File: src/rtl/mem_arb_pkg.sv
// Shared types and constants for the instruction/data memory arbiter.
package mem_arb_pkg;

    typedef enum logic {IDLE, WAIT} state_t;
    typedef enum logic {OWN_IF, OWN_LS} owner_t;

    localparam logic [3:0] BMASK_NONE = 4'b0000;

    // Counter width is fixed by the largest legal read latency so the package stays parameter-free.
    localparam int unsigned MEM_LAT_MAX = 4;
    localparam int unsigned CNT_W = $clog2(MEM_LAT_MAX + 1);

endpackage

File: src/rtl/arb_prio_sel.sv
// Fixed-priority winner select: LSU first, unless the starvation guard hands the slot to fetch.
module arb_prio_sel (
    input  logic if_elig,
    input  logic ls_req,
    input  logic starve_hit,
    output logic pick_if,
    output logic pick_ls
);

    always_comb begin
        pick_ls = ls_req & ~(if_elig & starve_hit);
        pick_if = if_elig & ~pick_ls;
    end

endmodule

File: src/rtl/mem_arbiter.sv
// Single-transaction arbiter sharing one synchronous SRAM between fetch and the LSU.
module mem_arbiter
    import mem_arb_pkg::*;
#(
    parameter int unsigned ADDR_W     = 32,
    parameter int unsigned DATA_W     = 32,
    parameter int unsigned MEM_LAT    = 1,
    parameter int unsigned STARVE_MAX = 4
) (
    input  logic              i_clk,
    input  logic              i_reset,
    input  logic              i_if_req,
    input  logic [ADDR_W-1:0] i_if_addr,
    input  logic              i_if_flush,
    output logic              o_if_gnt,
    output logic              o_if_rvalid,
    output logic [DATA_W-1:0] o_if_rdata,
    input  logic              i_ls_req,
    input  logic              i_ls_we,
    input  logic [ADDR_W-1:0] i_ls_addr,
    input  logic [DATA_W-1:0] i_ls_wdata,
    input  logic [3:0]        i_ls_bmask,
    output logic              o_ls_gnt,
    output logic              o_ls_rvalid,
    output logic [DATA_W-1:0] o_ls_rdata,
    output logic              o_mem_en,
    output logic              o_mem_we,
    output logic [ADDR_W-1:0] o_mem_addr,
    output logic [DATA_W-1:0] o_mem_wdata,
    output logic [3:0]        o_mem_bmask,
    input  logic [DATA_W-1:0] i_mem_rdata
);

    localparam int unsigned STARVE_W = $clog2(STARVE_MAX + 1);

    state_t              state, state_nxt;
    owner_t              owner;
    logic [CNT_W-1:0]    cnt;
    logic [STARVE_W-1:0] starve_cnt;
    logic                drop;

    logic if_elig, starve_hit, pick_if, pick_ls;
    logic arb_en, gnt_if, gnt_ls, issue_rd, done;

    assign if_elig    = i_if_req & ~i_if_flush;
    assign starve_hit = (starve_cnt == STARVE_W'(STARVE_MAX));
    // Reset gates arbitration so no grant can leak out while i_reset is low.
    assign arb_en     = (state == IDLE) & i_reset;
    assign gnt_if     = arb_en & pick_if;
    assign gnt_ls     = arb_en & pick_ls;
    assign issue_rd   = gnt_if | (gnt_ls & ~i_ls_we);
    assign done       = (state == WAIT) && (cnt == '0);

    arb_prio_sel u_sel (
        .if_elig    (if_elig),
        .ls_req     (i_ls_req),
        .starve_hit (starve_hit),
        .pick_if    (pick_if),
        .pick_ls    (pick_ls)
    );

    always_ff @(posedge i_clk or negedge i_reset) begin
        if (!i_reset) state <= IDLE;
        else          state <= state_nxt;
    end

    always_comb begin
        state_nxt = state;
        case (state)
            IDLE:    if (issue_rd) state_nxt = WAIT;
            WAIT:    if (done)     state_nxt = IDLE;
            default: state_nxt = IDLE;
        endcase
    end

    always_ff @(posedge i_clk or negedge i_reset) begin
        if (!i_reset) begin
            owner      <= OWN_IF;
            cnt        <= '0;
            starve_cnt <= '0;
            drop       <= 1'b0;
        end else begin
            if (issue_rd) begin
                owner <= gnt_ls ? OWN_LS : OWN_IF;
                cnt   <= CNT_W'(MEM_LAT - 1);
            end else if (state == WAIT && cnt != '0) begin
                cnt <= cnt - 1'b1;
            end

            if (state == WAIT) begin
                if (done) drop <= 1'b0;
                else if (owner == OWN_IF && i_if_flush) drop <= 1'b1;
            end

            if (arb_en) begin
                if (gnt_if || !if_elig) starve_cnt <= '0;
                else if (gnt_ls && !starve_hit) starve_cnt <= starve_cnt + 1'b1;
            end
        end
    end

    always_comb begin
        o_if_gnt    = gnt_if;
        o_ls_gnt    = gnt_ls;
        o_mem_en    = gnt_if | gnt_ls;
        o_mem_we    = 1'b0;
        o_mem_addr  = '0;
        o_mem_wdata = '0;
        o_mem_bmask = BMASK_NONE;
        if (gnt_ls) begin
            o_mem_we    = i_ls_we;
            o_mem_addr  = i_ls_addr;
            o_mem_wdata = i_ls_wdata;
            o_mem_bmask = i_ls_bmask;
        end else if (gnt_if) begin
            o_mem_addr = i_if_addr;
        end
        // A flush landing on the return cycle itself also suppresses the fetch response.
        o_if_rvalid = done & (owner == OWN_IF) & ~drop & ~i_if_flush;
        o_ls_rvalid = done & (owner == OWN_LS);
        o_if_rdata  = o_if_rvalid ? i_mem_rdata : '0;
        o_ls_rdata  = o_ls_rvalid ? i_mem_rdata : '0;
    end

endmodule

File: config.mk
export PLATFORM = asap7
export DESIGN_NAME = mem_arbiter
export DESIGN_NICKNAME = d
export VERILOG_FILES = /design/src/rtl/mem_arb_pkg.sv /design/src/rtl/arb_prio_sel.sv /design/src/rtl/mem_arbiter.sv
export SDC_FILE = /design/constraint.sdc
export NUM_CORES = 1
export LEC_CHECK = 0
export ABC_AREA = 0
export BUFFER_PORTS_ARGS = -buffer_cell BUFx2_ASAP7_75t_R
export CAP_MARGIN = 20
export CORE_MARGIN = 1
export CORE_UTILIZATION = 37
export CORNER = TC
export CTS_BUF_LIST = BUFx8_ASAP7_75t_R
export CTS_CLUSTER_SIZE = 10
export DETAILED_ROUTE_END_ITERATION = 8
export MAX_ROUTING_LAYER = M5
export PLACE_DENSITY_LB_ADDON = 0.25
export SLEW_MARGIN = 20
export SYNTH_ARGS = -nofsm -noshare
export SYNTH_HDL_FRONTEND = slang
export SYNTH_SLANG_ARGS = --single-unit
File: constraint.sdc
# times in ps, capacitances in fF
create_clock -name i_clk -period 322 [get_ports i_clk]
set_clock_uncertainty 20 [all_clocks]
set_input_delay 32.2 -clock i_clk [delete_from_list [all_inputs] [get_ports i_clk]]
set_output_delay 32.2 -clock i_clk [all_outputs]
set_load 0.5 [all_outputs]
File: asap7_excerpts/config.mk
# From asap7/config.mk (excerpt)
# The design's config.mk overrides what is set with ?=.
export DONT_USE_CELLS          = *x1p*_ASAP7* *xp*_ASAP7*
export DONT_USE_CELLS          += SDF* ICG*
export IO_PLACER_H             ?= M4
export IO_PLACER_V             ?= M5
export PLACE_DENSITY ?= 0.60
export MIN_ROUTING_LAYER       ?= M2
export MIN_CLK_ROUTING_LAYER   ?= M4
export MAX_ROUTING_LAYER       ?= M7
File: asap7_excerpts/tech.lef
# From asap7/lef/asap7_tech_1x_201209.lef (excerpt)
LAYER M1
  TYPE ROUTING ;
  DIRECTION VERTICAL ;
  PITCH 0.036 ;
  WIDTH 0.018 ;
END M1
LAYER M2
  TYPE ROUTING ;
  DIRECTION HORIZONTAL ;
  WIDTH 0.018 ;
  PITCH 0.045 0.036 ;
END M2
LAYER M3
  TYPE ROUTING ;
  DIRECTION VERTICAL ;
  PITCH 0.036 ;
  WIDTH 0.018 ;
END M3
LAYER M4
  TYPE ROUTING ;
  DIRECTION HORIZONTAL ;
  PITCH 0.048 ;
  WIDTH 0.024 ;
END M4
LAYER M5
  TYPE ROUTING ;
  DIRECTION VERTICAL ;
  PITCH 0.048 ;
  WIDTH 0.024 ;
END M5
LAYER M6
  TYPE ROUTING ;
  DIRECTION HORIZONTAL ;
  PITCH 0.064 ;
  WIDTH 0.032 ;
END M6
LAYER M7
  TYPE ROUTING ;
  DIRECTION VERTICAL ;
  PITCH 0.064 ;
  WIDTH 0.032 ;
  TYPE ROUTING ;
  DIRECTION VERTICAL ;
END M7
# From asap7/lef/asap7sc7p5t_28_R_1x_220121a.lef (excerpt)
SITE asap7sc7p5t
  CLASS CORE ;
  SIZE 0.054 BY 0.270 ;
END asap7sc7p5t
File: asap7_excerpts/setRC.tcl
# From asap7/setRC.tcl (excerpt)
# kohm/um and fF/um, for estimates until the routed wires are extracted.
set_layer_rc -layer M2 -resistance 4.62311E-02 -capacitance 1.84542E-01
set_layer_rc -layer M3 -resistance 3.63251E-02 -capacitance 1.53955E-01
set_layer_rc -layer M4 -resistance 2.03083E-02 -capacitance 1.89434E-01
set_layer_rc -layer M5 -resistance 1.93005E-02 -capacitance 1.71593E-01
set_layer_rc -layer M6 -resistance 1.18619E-02 -capacitance 1.76146E-01
set_layer_rc -layer M7 -resistance 1.25311E-02 -capacitance 1.47030E-01
set_wire_rc -signal -resistance 3.23151E-02 -capacitance 1.73323E-01
set_wire_rc -clock -resistance 5.13971E-02 -capacitance 1.44549E-01
File: asap7_excerpts/cells.lib
/* Parts of the Liberty data used for synthesis and timing (excerpt, values as in the source).
   Cells: for some kinds of gate, the type with the most total area after synthesis of run 1. Some
   cells of the worst setup path after synthesis of run 1 are included. Delay tables are given for
   some arcs of that path, cut to the rows and columns near its slews and loads. Units and nominal
   conditions, the same in each file, are given once. Everything else is left out. */
/* asap7/lib/NLDM/asap7sc7p5t_AO_RVT_TT_nldm_211120.lib.gz */
library (asap7sc7p5t_AO_RVT_TT_nldm_211120) {
  delay_model : table_lookup;
  capacitive_load_unit (1,ff);
  leakage_power_unit : "1pW";
  time_unit : "1ps";
  voltage_unit : "1V";
  input_threshold_pct_fall : 50;
  input_threshold_pct_rise : 50;
  nom_temperature : 25;
  nom_voltage : 0.7;
  output_threshold_pct_fall : 50;
  output_threshold_pct_rise : 50;
  slew_lower_threshold_pct_fall : 10;
  slew_lower_threshold_pct_rise : 10;
  slew_upper_threshold_pct_fall : 90;
  slew_upper_threshold_pct_rise : 90;
  operating_conditions (PVT_0P7V_25C) {
    process : 1;
    temperature : 25;
    voltage : 0.7;
  }
  cell (AO21x1_ASAP7_75t_R) {
    area : 0.08748;
    leakage_power () {
      value : 121.333;
    }
    pin (Y) {
      direction : output;
      function : "(A1 * A2) + (B)";
    }
    pin (A1) {
      direction : input;
      capacitance : 0.556025;
    }
    pin (A2) {
      direction : input;
      capacitance : 0.57002;
    }
    pin (B) {
      direction : input;
      capacitance : 0.570737;
    }
  }
}
/* asap7/lib/NLDM/asap7sc7p5t_INVBUF_RVT_TT_nldm_220122.lib.gz */
library (asap7sc7p5t_INVBUF_RVT_TT_nldm_211120) {
  lu_table_template (delay_template_7x7_x1) {
    variable_1 : input_net_transition;
    variable_2 : total_output_net_capacitance;
  }
  cell (BUFx2_ASAP7_75t_R) {
    area : 0.0729;
    leakage_power () {
      value : 136.426;
    }
    pin (Y) {
      direction : output;
      function : "A";
    }
    pin (A) {
      direction : input;
      capacitance : 0.534279;
    }
  }
  cell (BUFx6f_ASAP7_75t_R) {
    area : 0.1458;
    pin (Y) {
      direction : output;
      function : "A";
      timing () {
        related_pin : "A";
        timing_sense : positive_unate;
        timing_type : combinational;
        cell_fall (delay_template_7x7_x1) {
          index_1 ("10, 20");
          index_2 ("2.88, 5.76, 11.52");
          values ( \
            "17.6858, 19.9362, 23.7036", \
            "21.2604, 23.4789, 27.2467" \
          );
        }
      }
    }
    pin (A) {
      direction : input;
      capacitance : 1.20287;
    }
  }
  cell (INVx2_ASAP7_75t_R) {
    area : 0.05832;
    pin (Y) {
      direction : output;
      function : "!A";
      timing () {
        related_pin : "A";
        timing_sense : negative_unate;
        timing_type : combinational;
        cell_fall (delay_template_7x7_x1) {
          index_1 ("40, 80, 160");
          index_2 ("1.44, 2.88");
          values ( \
            "12.5998, 17.2747", \
            "16.4394, 22.9061", \
            "21.1929, 30.1373" \
          );
        }
      }
    }
    pin (A) {
      direction : input;
      capacitance : 1.19281;
    }
  }
}
/* asap7/lib/NLDM/asap7sc7p5t_OA_RVT_TT_nldm_211120.lib.gz */
library (asap7sc7p5t_OA_RVT_TT_nldm_211120) {
  cell (OA21x2_ASAP7_75t_R) {
    area : 0.10206;
    leakage_power () {
      value : 177.822;
    }
    pin (Y) {
      direction : output;
      function : "(A1 * B) + (A2 * B)";
    }
    pin (A1) {
      direction : input;
      capacitance : 0.554684;
    }
    pin (A2) {
      direction : input;
      capacitance : 0.584891;
    }
    pin (B) {
      direction : input;
      capacitance : 0.572654;
    }
  }
}
/* asap7/lib/NLDM/asap7sc7p5t_SEQ_RVT_TT_nldm_220123.lib */
library (asap7sc7p5t_SEQ_RVT_TT_nldm_220123) {
  cell (DFFASRHQNx1_ASAP7_75t_R) {
    area : 0.37908;
    leakage_power () {
      value : 288.555;
    }
    pin (QN) {
      direction : output;
      function : "IQN";
    }
    pin (CLK) {
      direction : input;
      capacitance : 0.462899;
    }
    pin (D) {
      direction : input;
      capacitance : 0.561679;
    }
    pin (RESETN) {
      direction : input;
      capacitance : 0.73979;
    }
    pin (SETN) {
      direction : input;
      capacitance : 1.07945;
    }
    ff (IQN,IQNN) {
      clear : "!SETN";
      clocked_on : "CLK";
      next_state : "!D";
      preset : "!RESETN";
    }
  }
}
/* asap7/lib/NLDM/asap7sc7p5t_SIMPLE_RVT_TT_nldm_211120.lib.gz */
library (asap7sc7p5t_SIMPLE_RVT_TT_nldm_211120) {
  lu_table_template (delay_template_7x7_x1) {
    variable_1 : input_net_transition;
    variable_2 : total_output_net_capacitance;
  }
  cell (AND2x2_ASAP7_75t_R) {
    area : 0.08748;
    leakage_power () {
      value : 149.786;
    }
    pin (Y) {
      direction : output;
      function : "(A * B)";
    }
    pin (A) {
      direction : input;
      capacitance : 0.483326;
    }
    pin (B) {
      direction : input;
      capacitance : 0.526322;
    }
  }
  cell (AND3x2_ASAP7_75t_R) {
    area : 0.10206;
    pin (Y) {
      direction : output;
      function : "(A * B * C)";
      timing () {
        related_pin : "C";
        timing_sense : positive_unate;
        timing_type : combinational;
        cell_fall (delay_template_7x7_x1) {
          index_1 ("10, 20");
          index_2 ("1.44, 2.88");
          values ( \
            "19.4887, 22.4499", \
            "23.2296, 26.1804" \
          );
        }
      }
    }
    pin (A) {
      direction : input;
      capacitance : 0.590458;
    }
    pin (B) {
      direction : input;
      capacitance : 0.550805;
    }
    pin (C) {
      direction : input;
      capacitance : 0.584114;
    }
  }
  cell (OR5x1_ASAP7_75t_R) {
    area : 0.11664;
    pin (Y) {
      direction : output;
      function : "(A) + (B) + (C) + (D) + (E)";
      timing () {
        related_pin : "B";
        timing_sense : positive_unate;
        timing_type : combinational;
        cell_fall (delay_template_7x7_x1) {
          index_1 ("5, 10, 20, 40");
          index_2 ("0.72, 1.44");
          values ( \
            "40.2912, 44.8073", \
            "41.3453, 45.8883", \
            "43.4673, 48.015", \
            "47.8563, 52.3407" \
          );
        }
      }
    }
    pin (A) {
      direction : input;
      capacitance : 0.516661;
    }
    pin (B) {
      direction : input;
      capacitance : 0.469667;
    }
    pin (C) {
      direction : input;
      capacitance : 0.468006;
    }
    pin (D) {
      direction : input;
      capacitance : 0.468636;
    }
    pin (E) {
      direction : input;
      capacitance : 0.505944;
    }
  }
}
* Word-level counts from Yosys, hierarchy flattened
Index checks and enable logic that the tools add are counted.
** Storage, ports and cells
- Register bits after elaboration :: 9
- Input port bits :: 138
- Output and inout port bits :: 138
- Logic and storage cells :: 60
** Operators by class
- $add $sub $neg :: 2
- Equal/unequal tests :: 1
- Muxes and demuxes :: 17
- Bitwise logic cells :: 21
- Reduce and logical (&&, ||, !) cells :: 14
** Operator list (number)
- $mux W32 :: 5
- $and A1 B1 Y1 :: 12
- $mux W3 :: 4
- $not A1 Y1 :: 7
- $mux W1 :: 6
- $reduce_bool A2 Y1 :: 3
- $logic_and A1 B1 Y1 :: 4
- $mux W4 :: 1
- $reduce_and A2 Y1 :: 2
- $add A3 B1 Y3 const B :: 1
- $eq A3 B3 Y1 const B :: 1
- $logic_not A3 Y1 :: 1
- $reduce_bool A3 Y1 :: 1
- $sub A3 B1 Y3 const B :: 1
- $logic_not A1 Y1 :: 2
- $or A1 B1 Y1 :: 2
- $pmux W1 S2 :: 1
- $logic_or A1 B1 Y1 :: 1

* Depth between registers and ports, before layout
Gate-level depths: netlist of run 1.
- Depth after elaboration :: 11
- Depth in mapped cells :: 7
- Mapped depth without buffers :: 4

* Cells and area by module
Synthesis of run 1 repeated with hierarchy kept, for this count alone.
** Unflattened totals
- Cell total of the unflattened synthesis :: 218
- Area, all modules :: 23.518 um^2
** Modules (own cells, without submodules)
- mem_arbiter :: times used 1, cells an instance 215, area an instance 23.241 um^2, seq. area each 3.412 um^2
- arb_prio_sel :: times used 1, cells an instance 3, area an instance 0.277 um^2, seq. area each 0.000 um^2

* Worst setup path after synthesis of run 1
Ideal clock, no wire load.
- Path kind :: reg2out
- Start point :: register starve_cnt[0]
- End point :: output port o_mem_wdata[10]
- Arrival :: 235.6 ps
- Required time :: 269.8 ps
- Path slack :: 34.2 ps
- Stages on the path, launching flop included :: 8
- Buffers on the path :: 3
- Cells stage by stage :: DFFASRHQNx1 -> INVx2 -> OR5x1 -> BUFx6f -> AND3x2 -> BUFx6f -> BUFx12f -> AND2x4
** Between the ends
- Longest elaborated chain between the ends :: 6
** RTL lines
- start: declaration :: line mem_arbiter.sv:39 : logic [STARVE_W-1:0] starve_cnt;
- start signal: assignment :: line mem_arbiter.sv:97 : else if (gnt_ls && !starve_hit) starve_cnt <= starve_cnt + 1'b1;
- $eq A3 B3 Y1 :: line mem_arbiter.sv:46 : assign starve_hit = (starve_cnt == STARVE_W'(STARVE_MAX));
- $and A1 B1 Y1 :: line arb_prio_sel.sv:11 : pick_ls = ls_req & ~(if_elig & starve_hit);
- $not A1 Y1 :: line arb_prio_sel.sv:11
- $and A1 B1 Y1 :: line arb_prio_sel.sv:11
- $and A1 B1 Y1 :: line mem_arbiter.sv:50 : assign gnt_ls = arb_en & pick_ls;
- $mux W32 :: line mem_arbiter.sv:110 : if (gnt_ls) begin
- end: declaration :: line mem_arbiter.sv:29 : output logic [DATA_W-1:0] o_mem_wdata,
No other way between the ends.

* Worst setup path in the final report of run 1
- Start point :: register starve_cnt[0]
- End point :: output port o_mem_addr[2]
** Between the ends
- Longest elaborated chain between the ends :: 9
- Elaborated cells on any way between the ends :: 10
- Classes of those cells :: 1 x eq/ne; 2 x mux; 7 x bitwise
** RTL lines
- $eq A3 B3 Y1 * :: line mem_arbiter.sv:46
- $and A1 B1 Y1 * :: line arb_prio_sel.sv:11
- $not A1 Y1 * :: line arb_prio_sel.sv:11
- $and A1 B1 Y1 * :: line arb_prio_sel.sv:11
- $not A1 Y1 :: line arb_prio_sel.sv:12 : pick_if = if_elig & ~pick_ls;
- $and A1 B1 Y1 :: line arb_prio_sel.sv:12
- $and A1 B1 Y1 :: line mem_arbiter.sv:49 : assign gnt_if = arb_en & pick_if;
- $mux W32 :: line mem_arbiter.sv:115 : end else if (gnt_if) begin
- $mux W32 * :: line mem_arbiter.sv:110
- end: declaration :: line mem_arbiter.sv:28 : output logic [ADDR_W-1:0] o_mem_addr,
Mark *: on every way between the ends. The rest lies on a longest branch, timed or not.

* Use of the excerpt's cells after synthesis of run 1
** Instances and area
- AND2x2 :: number 87, total area 7.611 um^2
- OA21x2 :: number 35, total area 3.572 um^2
- DFFASRHQNx1 :: number 9, total area 3.412 um^2
- BUFx2 :: number 21, total area 1.531 um^2
- AO21x1 :: number 7, total area 0.612 um^2
- BUFx6f :: number 2, total area 0.292 um^2
- INVx2 :: number 2, total area 0.117 um^2
- OR5x1 :: number 1, total area 0.117 um^2
- AND3x2 :: number 1, total area 0.102 um^2
- types not in the excerpt (18) :: number 124, total area 12.378 um^2
- total :: number 289, total area 29.743 um^2

* Slew, load and delay along the worst setup path after synthesis of run 1
Ideal clock, no wire load.
** Start of the path
- Path kind :: reg2out
- Launch clock arrival :: 0.0 ps
** Arcs
- DFFASRHQNx1 :: arc CLK to QN, edge in and out rise to rise, input transition 0.0 ps, fanout 5, output load 3.66 fF, arc delay 67.1 ps, arrival at the output 67.1 ps
- INVx2 :: arc A to Y, edge in and out rise to fall, input transition 45.8 ps, fanout 5, output load 2.67 fF, arc delay 17.4 ps, arrival at the output 84.5 ps
- OR5x1 :: arc B to Y, edge in and out fall to fall, input transition 19.2 ps, fanout 1, output load 1.20 fF, arc delay 46.3 ps, arrival at the output 130.8 ps
- BUFx6f :: arc A to Y, edge in and out fall to fall, input transition 19.9 ps, fanout 8, output load 5.00 fF, arc delay 22.8 ps, arrival at the output 153.7 ps
- AND3x2 :: arc C to Y, edge in and out fall to fall, input transition 10.5 ps, fanout 2, output load 1.83 fF, arc delay 20.5 ps, arrival at the output 174.2 ps
- BUFx6f :: arc A to Y, edge in and out fall to fall, input transition 10.3 ps, fanout 10, output load 8.89 fF, arc delay 22.1 ps, arrival at the output 196.2 ps
- BUFx12f :: arc A to Y, edge in and out fall to fall, input transition 14.8 ps, fanout 10, output load 9.86 fF, arc delay 21.5 ps, arrival at the output 217.7 ps
- AND2x4 :: arc B to Y, edge in and out fall to fall, input transition 11.2 ps, fanout 1, output load 0.50 fF, arc delay 17.9 ps, arrival at the output 235.6 ps
** At the end point
- Arrival :: 235.6 ps
- Required time :: 269.8 ps
- Path slack :: 34.2 ps

==> flow_summary.toml, run 1 <==
[sta]
finalCriticalPeriod_ps = 335
hold_ws_ps = 5.15
fmax_mhz = 2980
grt_setup_unrepaired = "yes"
drv_slew = 0
worst_slew_pin_slew_ps = 91.3
setup_viol = 66
final.setup.worst_slack_ps = -13.4
hold_viol = 0
min_period_over_period_pct = 104
slew-limit-headroom_pct = 71.5

[floorplan]
die_w_um = 11.0
core_sq_um = 77.0
die_h_um = 11.0
start_util_pct = 38.6
ios = 276
die_area_sq_um = 120
std_cell_rows = 32

[logic_synthesis]
synth_area_leader_cell = "AND2x2"
ys_warn_count = 1
async_flop_share_pct = 100
synth_area_leaders = "AND2x2, AND3x1, OA21x2"
synth-seq-cells = 9
syn-mean-instance-area_sq_um = 0.103
synthDistinctLibCells = 27
synth_top_area_share_pct = 25.6
postSynthCellCount = 289
synth_ff_type = "DFFASRHQNx1"
yosysMostFrequentCell = "AND2x2"
syn_area_sq_um = 29.7
synth_commonest_cells = "AND2x2, AND3x1, OA21x2"
yosysSeqAreaShare_pct = 11.5

[setup_path]
r2r_end = "cnt[2]$_DFFE_PN0P_"
path_class = "register to primary output"
crit_required_ps = 270
reg2reg_slack_ps = 55
endpoint = "o_mem_addr[2]"
crit_path_start = "starve_cnt[0]$_DFFE_PN0P_"
r2r_start = "starve_cnt[0]$_DFFE_PN0P_"
crit_path_start_kind = "register"
reg2reg_depth = 5
cp_max_fo = 34
cp.arrival_ps = 283
worstSetupEndpointType = "primary output"

[detailed_routing]
wl_um = 1420
drt-initial-drc-count = 127
routedWlPerCell_um = 2.21
drc_errors = 0
viasPerCell = 6.33
drtAntennaViolNets = 0
drt_pass1_iterations = 2
vias = 4063

[global_routing]
grt_max_degree = 39
grt_usage_pct = 17.1
grt_pass1_wl_um = 2020
grt_pass1_vias = 3788
grt_overflow = 0

[finish]
multi_input_area_sq_um = 23.9
layout-drive-gt1-share_pct = 79.8
areaGrowthSynthToFinish_pct = 89.5
nets = 717
n_fill_cell = 432
final_cells = 642
seq_area_sq_um = 3.41
diodes = 0
fin_util_pct = 73.2

[cts]
clk_latency_ps = 42
clkTransAtPathRegs_ps = 11
clockBufferDepth = 2
clkSinkCount = 9
cts_buffers = 3
cts_tree = "built"
h-tree-depth = 1
clockRootBuffer = "BUFx8"

[outcome]
violations = "setup timing"
status = "complete, but fails checks"

[pwr]
peakVddDrop_mv = 1.59
p_leak_nw = 70.5
powerDensity_nw_per_um2 = 3500
p_total_uw = 197

[place]
place_congestion = 0.610
hpwlAfterDp_um = 1130
place_inst = 623
port_buffers = 275

[min_path]
hold_path_class = "input port to register"

[run]
drv_cap = 0
## through the flow
step,setup WS (ps),area (sq um),setup TNS (ps)
6_report,-13.4,56.4,-517
5_1_grt,-15.6,56.4,-777
4_1_cts,-6.81,53.9,-192
3_5_place_dp,21.6,51.1,0
3_3_place_gp,24.7,51.1,0
2_1_floorplan,34.2,30.1,0
## registers in the layout (all words and copies together) (netlist names)
signal and cells:
cnt 3, state 1, drop 1, starve_cnt 3, owner 1
## logic make-up after synthesis
kind of cell | Yosys count | share of synthesized area (%)
DFF | 9 | 11.5
and+or+nand+nor | 190 | 60.1
buffers and inverters | 39 | 10.5
other | 1 | 0.147
AOI/OAI and AO/OA | 49 | 17.2
xor gates and xnor gates | 1 | 0.539
## placed cells by master (no fill, tap or decap), drive strengths merged, types with 2 or more instances in the layout
master and instances:
BUF 308, NAND2 5, AND4 2, AND2 107
OR3 3, AND3 69, DFFASRHQN 9, OA211 2
AO32 2, TIEHI 9, INV 12, OA21 35
AO21 7
## layout make-up
type                       instances  area share [%]
timing repair buffer             305            45.7
multi-input combinational        240            42.4
sequential                         9            6.05
tap                               64            3.31
clock buffer                       3           0.931
inverter                          11           0.906
tie                                9           0.699
clock inverter                     1          0.0776
## layer usage
metal  vias to the layer above  wire length [um]  GRT usage, %
M5                           0               122          7.00
M1                        1533                 -             -
M6                           0                 0             -
M7                           -                 0             -
M4                         145               225          8.01
M3                         423               642          24.7
M2                        1962               433          25.0
## where the power goes
part           leakage [nW]  total [mW]  internal, mW  switching (mW)
Combinational          68.5       0.127        0.0798          0.0473
Sequential             1.32      0.0246        0.0227         0.00185
Clock                 0.742      0.0454        0.0320          0.0134
## worst max-delay path, stage by stage (launching register included)
cell and delay, ps:
DFFASRHQNx1 62, INVx2 11, OR5x1 55, BUFx10 35, AND3x1 26, OA21x2 24, BUFx3 17
## how the worst min path moves through the flow
stage,slack (ps),cells after the start,to,startpoint
final,5,3,owner$_DFFE_PN0P_,i_ls_we
after global routing,5,3,owner$_DFFE_PN0P_,i_ls_we
after CTS,3,3,owner$_DFFE_PN0P_,i_ls_we
after detailed placement,28,2,cnt[0]$_DFFE_PN0P_,i_reset
after global placement,27,2,state$_DFF_PN0_,i_reset
after floorplan,-9,0,cnt[0]$_DFFE_PN0P_,i_reset
## repair_timing
item	4_1_cts	5_1_grt
setup buffers	4	4
resized for setup	47	61
cloned	3	2
endpoints found under the setup margin	87	96
hold buffers	2	0
pin swaps	11	3
endpoints found under the hold margin	9	0
No activity file was read; power rests on OpenSTA's default activity.
==> run 2, diff against run 1 <==
- BUFFER_PORTS_ARGS: -buffer_cell BUFx2_ASAP7_75t_R -> not set
- CORE_UTILIZATION: 37 -> 55
- DONT_BUFFER_PORTS: not set -> 1
==> run 2 against run 1 <==
Effect of this change: the flow still finishes with violations (setup timing); clock power barely moved; critical path depth is 1 lower; non-clock buffer count is 283 lower; register-to-register slack got worse by 12 ps; fmax grew 4.0%; sequential share of layout area up 4.4 points; sequential cell count unchanged; final area down 42%; worst setup slack better by 13 ps; via count shrank 30%; utilization decreased by 9.7 points; hold slack worse by 3.9 ps; critical path type unchanged; critical endpoint is now o_mem_addr[18].
==> flow_summary.toml, run 2 (synthesized netlist as in run 1, its figures left out) <==
[min_path]
holdPathStages = 3
hold_path_class = "input port to register"

[pwr]
combPwrFrac_pct = 47.3
p_total_uw = 133
powerDensity_nw_per_um2 = 4080
internal_power_uw = 89.0
pwr-share-seq_pct = 18.4
p_sw_share_pct = 32.8
peakVddDrop_mv = 1.27
power_frac_clock_pct = 34.3
p_sw_uw = 43.5
p_leak_nw = 36.1

[finish]
fin_util_pct = 63.5
nets = 434
layout-drive-gt1-share_pct = 59.3
diodes = 0
final_cell_mix = "AND2x2, AND3x1, OA21x2"
stdcell_area_sq_um = 32.5
final_cells = 347
areaGrowthSynthToFinish_pct = 9.27
reg_top3 = "cnt (3), starve_cnt (3)"
final_common_cell = "AND2x2"

[setup_path]
worstSetupEndpointType = "primary output"
worstSetupPathDepth = 5
crit_path_start_kind = "register"
cp_max_fo = 29
cp_cell_sequence = "INVx2, OR5x1, BUFx5, AND3x1, OA21x2"
cp.arrival_ps = 270
crit_buf_inv = 2
reg2reg_depth = 6
crit_required_ps = 270
path_class = "register to primary output"
crit_family = "simple AND/OR/NAND/NOR gates"
crit_path_max_incr_delay_ps = 63
cp_slowest_cell = "DFFASRHQNx1"

[detailed_routing]
dr_wl_m4_um = 233
wl_um = 1170
routedWlPerCell_um = 3.38
drt-initial-drc-count = 68
drt_pass1_iterations = 2
vias = 2826
top_layer = "M5"
wl_m3_um = 426
drtAntennaViolNets = 0
drt-m2-wl_um = 307
viasPerCell = 8.14
drc_errors = 0

[sta]
drv_slew = 0
worst_slew_pin_slew_ps = 122
fmax_mhz = 3100
setup_viol = 5
finalCriticalPeriod_ps = 323
min_period_over_period_pct = 100
final.setup.worst_slack_ps = -0.607
grt_setup_unrepaired = "yes"
slew-limit-headroom_pct = 61.8
hold_ws_ps = 1.21
hold_viol = 0
setup_tns_ps = -1.78

[cts]
h-tree-depth = 1
clkTransAtPathRegs_ps = 11
clk_latency_ps = 42
cts_buffers = 3
clkSinkCount = 9
clockBufferDepth = 2
cts_tree = "built"
clockRootBuffer = "BUFx8"

[place]
hpwlAfterDp_um = 987
place_congestion = 0.642
port_buffers = 0
place_ws_ps = 32.6
place_inst = 330
dpl-instance-area_sq_um = 29.8

[floorplan]
std_cell_rows = 26
die_h_um = 9.35
start_util_pct = 58.1
core_sq_um = 51.2
die_area_sq_um = 87.5
ios = 276
die_w_um = 9.35

[outcome]
violations = "setup timing"
status = "complete, but fails checks"

[global_routing]
grt_overflow = 0
grt_usage_pct = 19.4
grt_pass1_vias = 2590
grt_pass1_wl_um = 1590
grt_max_degree = 39

[run]
drv_cap = 0
run 2: changes by cell type in the layout (fill, tap and decap cells not counted), sizes merged:
cell  before  now
BUF      308   25
run 2: power groups by stage:
stage	clock, mW	sequential, mW	combinational, mW
floorplan	0	0.0249	0.0555
global placement	0	0.0249	0.0555
detailed placement	0	0.0249	0.0559
CTS	0.0457	0.0243	0.0597
global route	0.0472	0.0244	0.0654
finish	0.0455	0.0243	0.0627
run 2: path summary, 6_finish.rpt:
path | startpoint | endpoint | slack [ps]
worst max-delay path | starve_cnt[1]$_DFFE_PN0P_ | o_mem_addr[18] | -0.6
worst min-delay path | i_ls_we | owner$_DFFE_PN0P_ | 1
worst max register to register | state$_DFF_PN0_ | starve_cnt[2]$_DFFE_PN0P_ | 42
worst min register to register | drop$_DFFE_PN0P_ | drop$_DFFE_PN0P_ | 56
max in group asynchronous | i_reset | cnt[1]$_DFFE_PN0P_ | 262
min in group asynchronous | i_reset | starve_cnt[2]$_DFFE_PN0P_ | 6
run 2: worst min-delay path, cell delays in order:
cell     delay (ps)
BUFx2            15
OA21x2           21
AOI21x1           8
run 2: metal layers:
metal / vias to the layer above / GRT usage (%)
M7: - / -
M6: 0 / -
M5: 0 / 13.4
M4: 187 / 12.7
M3: 377 / 24.6
M2: 1295 / 24.3
M1: 967 / -
run 2: final cells by class:
cell class              count  area (sq um)
multi-input cells         240          23.8
fillers                   292          18.7
flip-flops and latches      9          3.41
repair buffers             22          2.29
well taps                  52          1.52
clock buffers               3         0.525
inverters                  11         0.510
tie cells                   9         0.394
clock inverters             1        0.0437
run 2: timing repair:
| item | in CTS | in global routing |
|---|---|---|
| gates resized for setup | 4 | 18 |
| hold buffers | 7 | 0 |
| pin swaps | 0 | 3 |
| gates cloned | 0 | 1 |
| setup endpoints to repair | 98 | 91 |
| setup buffers | 4 | 1 |
| hold endpoints to repair | 13 | 0 |
==> run 3, diff against run 2 <==
- TNS_END_PERCENT: not set -> 10
==> run 3 against run 2 <==
Effect of this change: the run still ends with setup timing unresolved; critical endpoint unchanged; first-iteration DRC count grew 25%; sequential share of layout area about the same; non-clock buffer count fell by 1; clock-buffer cell count unchanged; via count decreased by 0.28%; sequential power barely moved; utilization down 0.11 points; register-to-register slack about the same; fmax is 0.12% lower; critical path depth did not move; final area down 0.18%; hold slack better by 0.25 ps.
==> flow_summary.toml, run 3 (synthesized netlist as in run 1, its figures left out) <==
[outcome]
status = "complete, but fails checks"
violations = "setup timing"

[finish]
nets = 433
n_fill_cell = 290
stdcell_area_sq_um = 32.4
reg_top3 = "cnt (3), starve_cnt (3)"
layout-drive-gt1-share_pct = 59.2
final_common_cell = "AND2x2"
areaGrowthSynthToFinish_pct = 9.07
multi_input_area_sq_um = 23.8
seq_area_sq_um = 3.41
final_cell_mix = "AND2x2, AND3x1, OA21x2"
diodes = 0

[setup_path]
worstSetupEndpointType = "primary output"
crit_path_start_kind = "register"
cp_max_fo = 29
crit_required_ps = 270
path_class = "register to primary output"
cp.arrival_ps = 271
reg2reg_slack_ps = 43

[cts]
cts_tree = "built"
h-tree-depth = 1
clkSinkCount = 9
clockBufferDepth = 2
clkTransAtPathRegs_ps = 11
clockRootBuffer = "BUFx8"
clk_latency_ps = 42
cts_buffers = 3

[sta]
grt_setup_unrepaired = "yes"
drv_slew = 0
final.setup.worst_slack_ps = -0.985
fmax_mhz = 3100
min_period_over_period_pct = 100
finalCriticalPeriod_ps = 323
worst_slew_pin_slew_ps = 121
setup_viol = 6
slew-limit-headroom_pct = 62.1
hold_viol = 0

[detailed_routing]
drt_pass1_iterations = 3
dr_wl_m4_um = 239
viasPerCell = 8.14
drc_errors = 0
wl_um = 1170
wl_m3_um = 432
vias = 2818
drtAntennaViolNets = 0
top_layer = "M5"
drt-initial-drc-count = 85
drt-m2-wl_um = 300
routedWlPerCell_um = 3.39

[place]
hpwlAfterDp_um = 987
place_congestion = 0.642
dpl-instance-area_sq_um = 29.8
port_buffers = 0

[pwr]
internal_power_uw = 89.0
pwr-share-seq_pct = 18.4
combPwrFrac_pct = 47.4
p_leak_nw = 36.0
p_total_uw = 132
p_sw_uw = 43.4
peakVddDrop_mv = 1.27
power_frac_clock_pct = 34.3
p_sw_share_pct = 32.7
powerDensity_nw_per_um2 = 4080

[floorplan]
die_area_sq_um = 87.5
die_h_um = 9.35
core_sq_um = 51.2
std_cell_rows = 26
ios = 276
die_w_um = 9.35
start_util_pct = 58.1

[global_routing]
grt_pass1_wl_um = 1590
grt_usage_pct = 19.4
grt_overflow = 0
grt_pass1_vias = 2590
grt_max_degree = 39

[min_path]
hold_path_class = "input port to register"

[run]
drv_cap = 0
run 3: cell count changes in the layout (fill, tap and decap cells not counted), sizes merged:
cell | previous run | this run
BUF | 25 | 24
run 3: metal layers:
| metal | up-vias | global-route usage, % |
|---|---|---|
| M1 | 965 | - |
| M2 | 1296 | 24.3 |
| M3 | 375 | 24.6 |
| M4 | 182 | 12.7 |
| M5 | 0 | 13.4 |
| M6 | 0 | - |
| M7 | - | - |
run 3: worst max-delay path, cell delays in order (launching register included):
cell	delay [ps]
DFFASRHQNx1	63
INVx2	14
OR5x1	55
BUFx5	42
AND3x1	26
OA21x2	24
run 3: power groups by stage:
stage	Sequential [mW]	Clock, mW	Combinational [mW]
floorplan	0.0249	0	0.0555
global placement	0.0249	0	0.0555
detailed placement	0.0249	0	0.0559
CTS	0.0243	0.0457	0.0597
global route	0.0244	0.0472	0.0655
finish	0.0243	0.0454	0.0627
run 3: path summary, 6_finish.rpt:
| path | from | end | cells after the start |
|---|---|---|---|
| worst max register to register | state$_DFF_PN0_ | starve_cnt[2]$_DFFE_PN0P_ | 6 |
| worst min register to register | drop$_DFFE_PN0P_ | drop$_DFFE_PN0P_ | 2 |
| worst max-delay path | starve_cnt[1]$_DFFE_PN0P_ | o_mem_addr[18] | 5 |
| worst min-delay path | i_ls_we | owner$_DFFE_PN0P_ | 3 |
| max in group asynchronous | i_reset | cnt[1]$_DFFE_PN0P_ | 3 |
| min in group asynchronous | i_reset | starve_cnt[2]$_DFFE_PN0P_ | 3 |
run 3: timing repair:
action / 4_1_cts / 5_1_grt
setup buffers: 4 / 0
setup endpoints to repair: 98 / 91
hold endpoints to repair: 13 / 0
gates cloned: 0 / 1
resized for setup: 4 / 19
hold buffers: 7 / 0
pin swaps: 0 / 3
run 3: final cells by class:
class	instances	share of cell area, %
clock inverters	1	0.135
clock buffers	3	1.62
tie cells	9	1.21
flip-flops and latches	9	10.5
inverters	11	1.57
multi-input cells	240	73.4
repair buffers	21	6.88
well taps	52	4.67
run 3: stage by stage:
step           utilization [%]  instances  hold WS, ps  setup slack (ps)  setup TNS, ps
2_1_floorplan                -        297        -8.96              34.2              0
3_3_place_gp              58.3        330        -8.70              36.1              0
3_5_place_dp              58.3        330        -8.72              32.6              0
4_1_cts                   61.3        345         2.16              1.25              0
5_1_grt                   63.4        346         2.72             -6.29           -190
6_report                  63.4        346         1.46            -0.985          -3.16
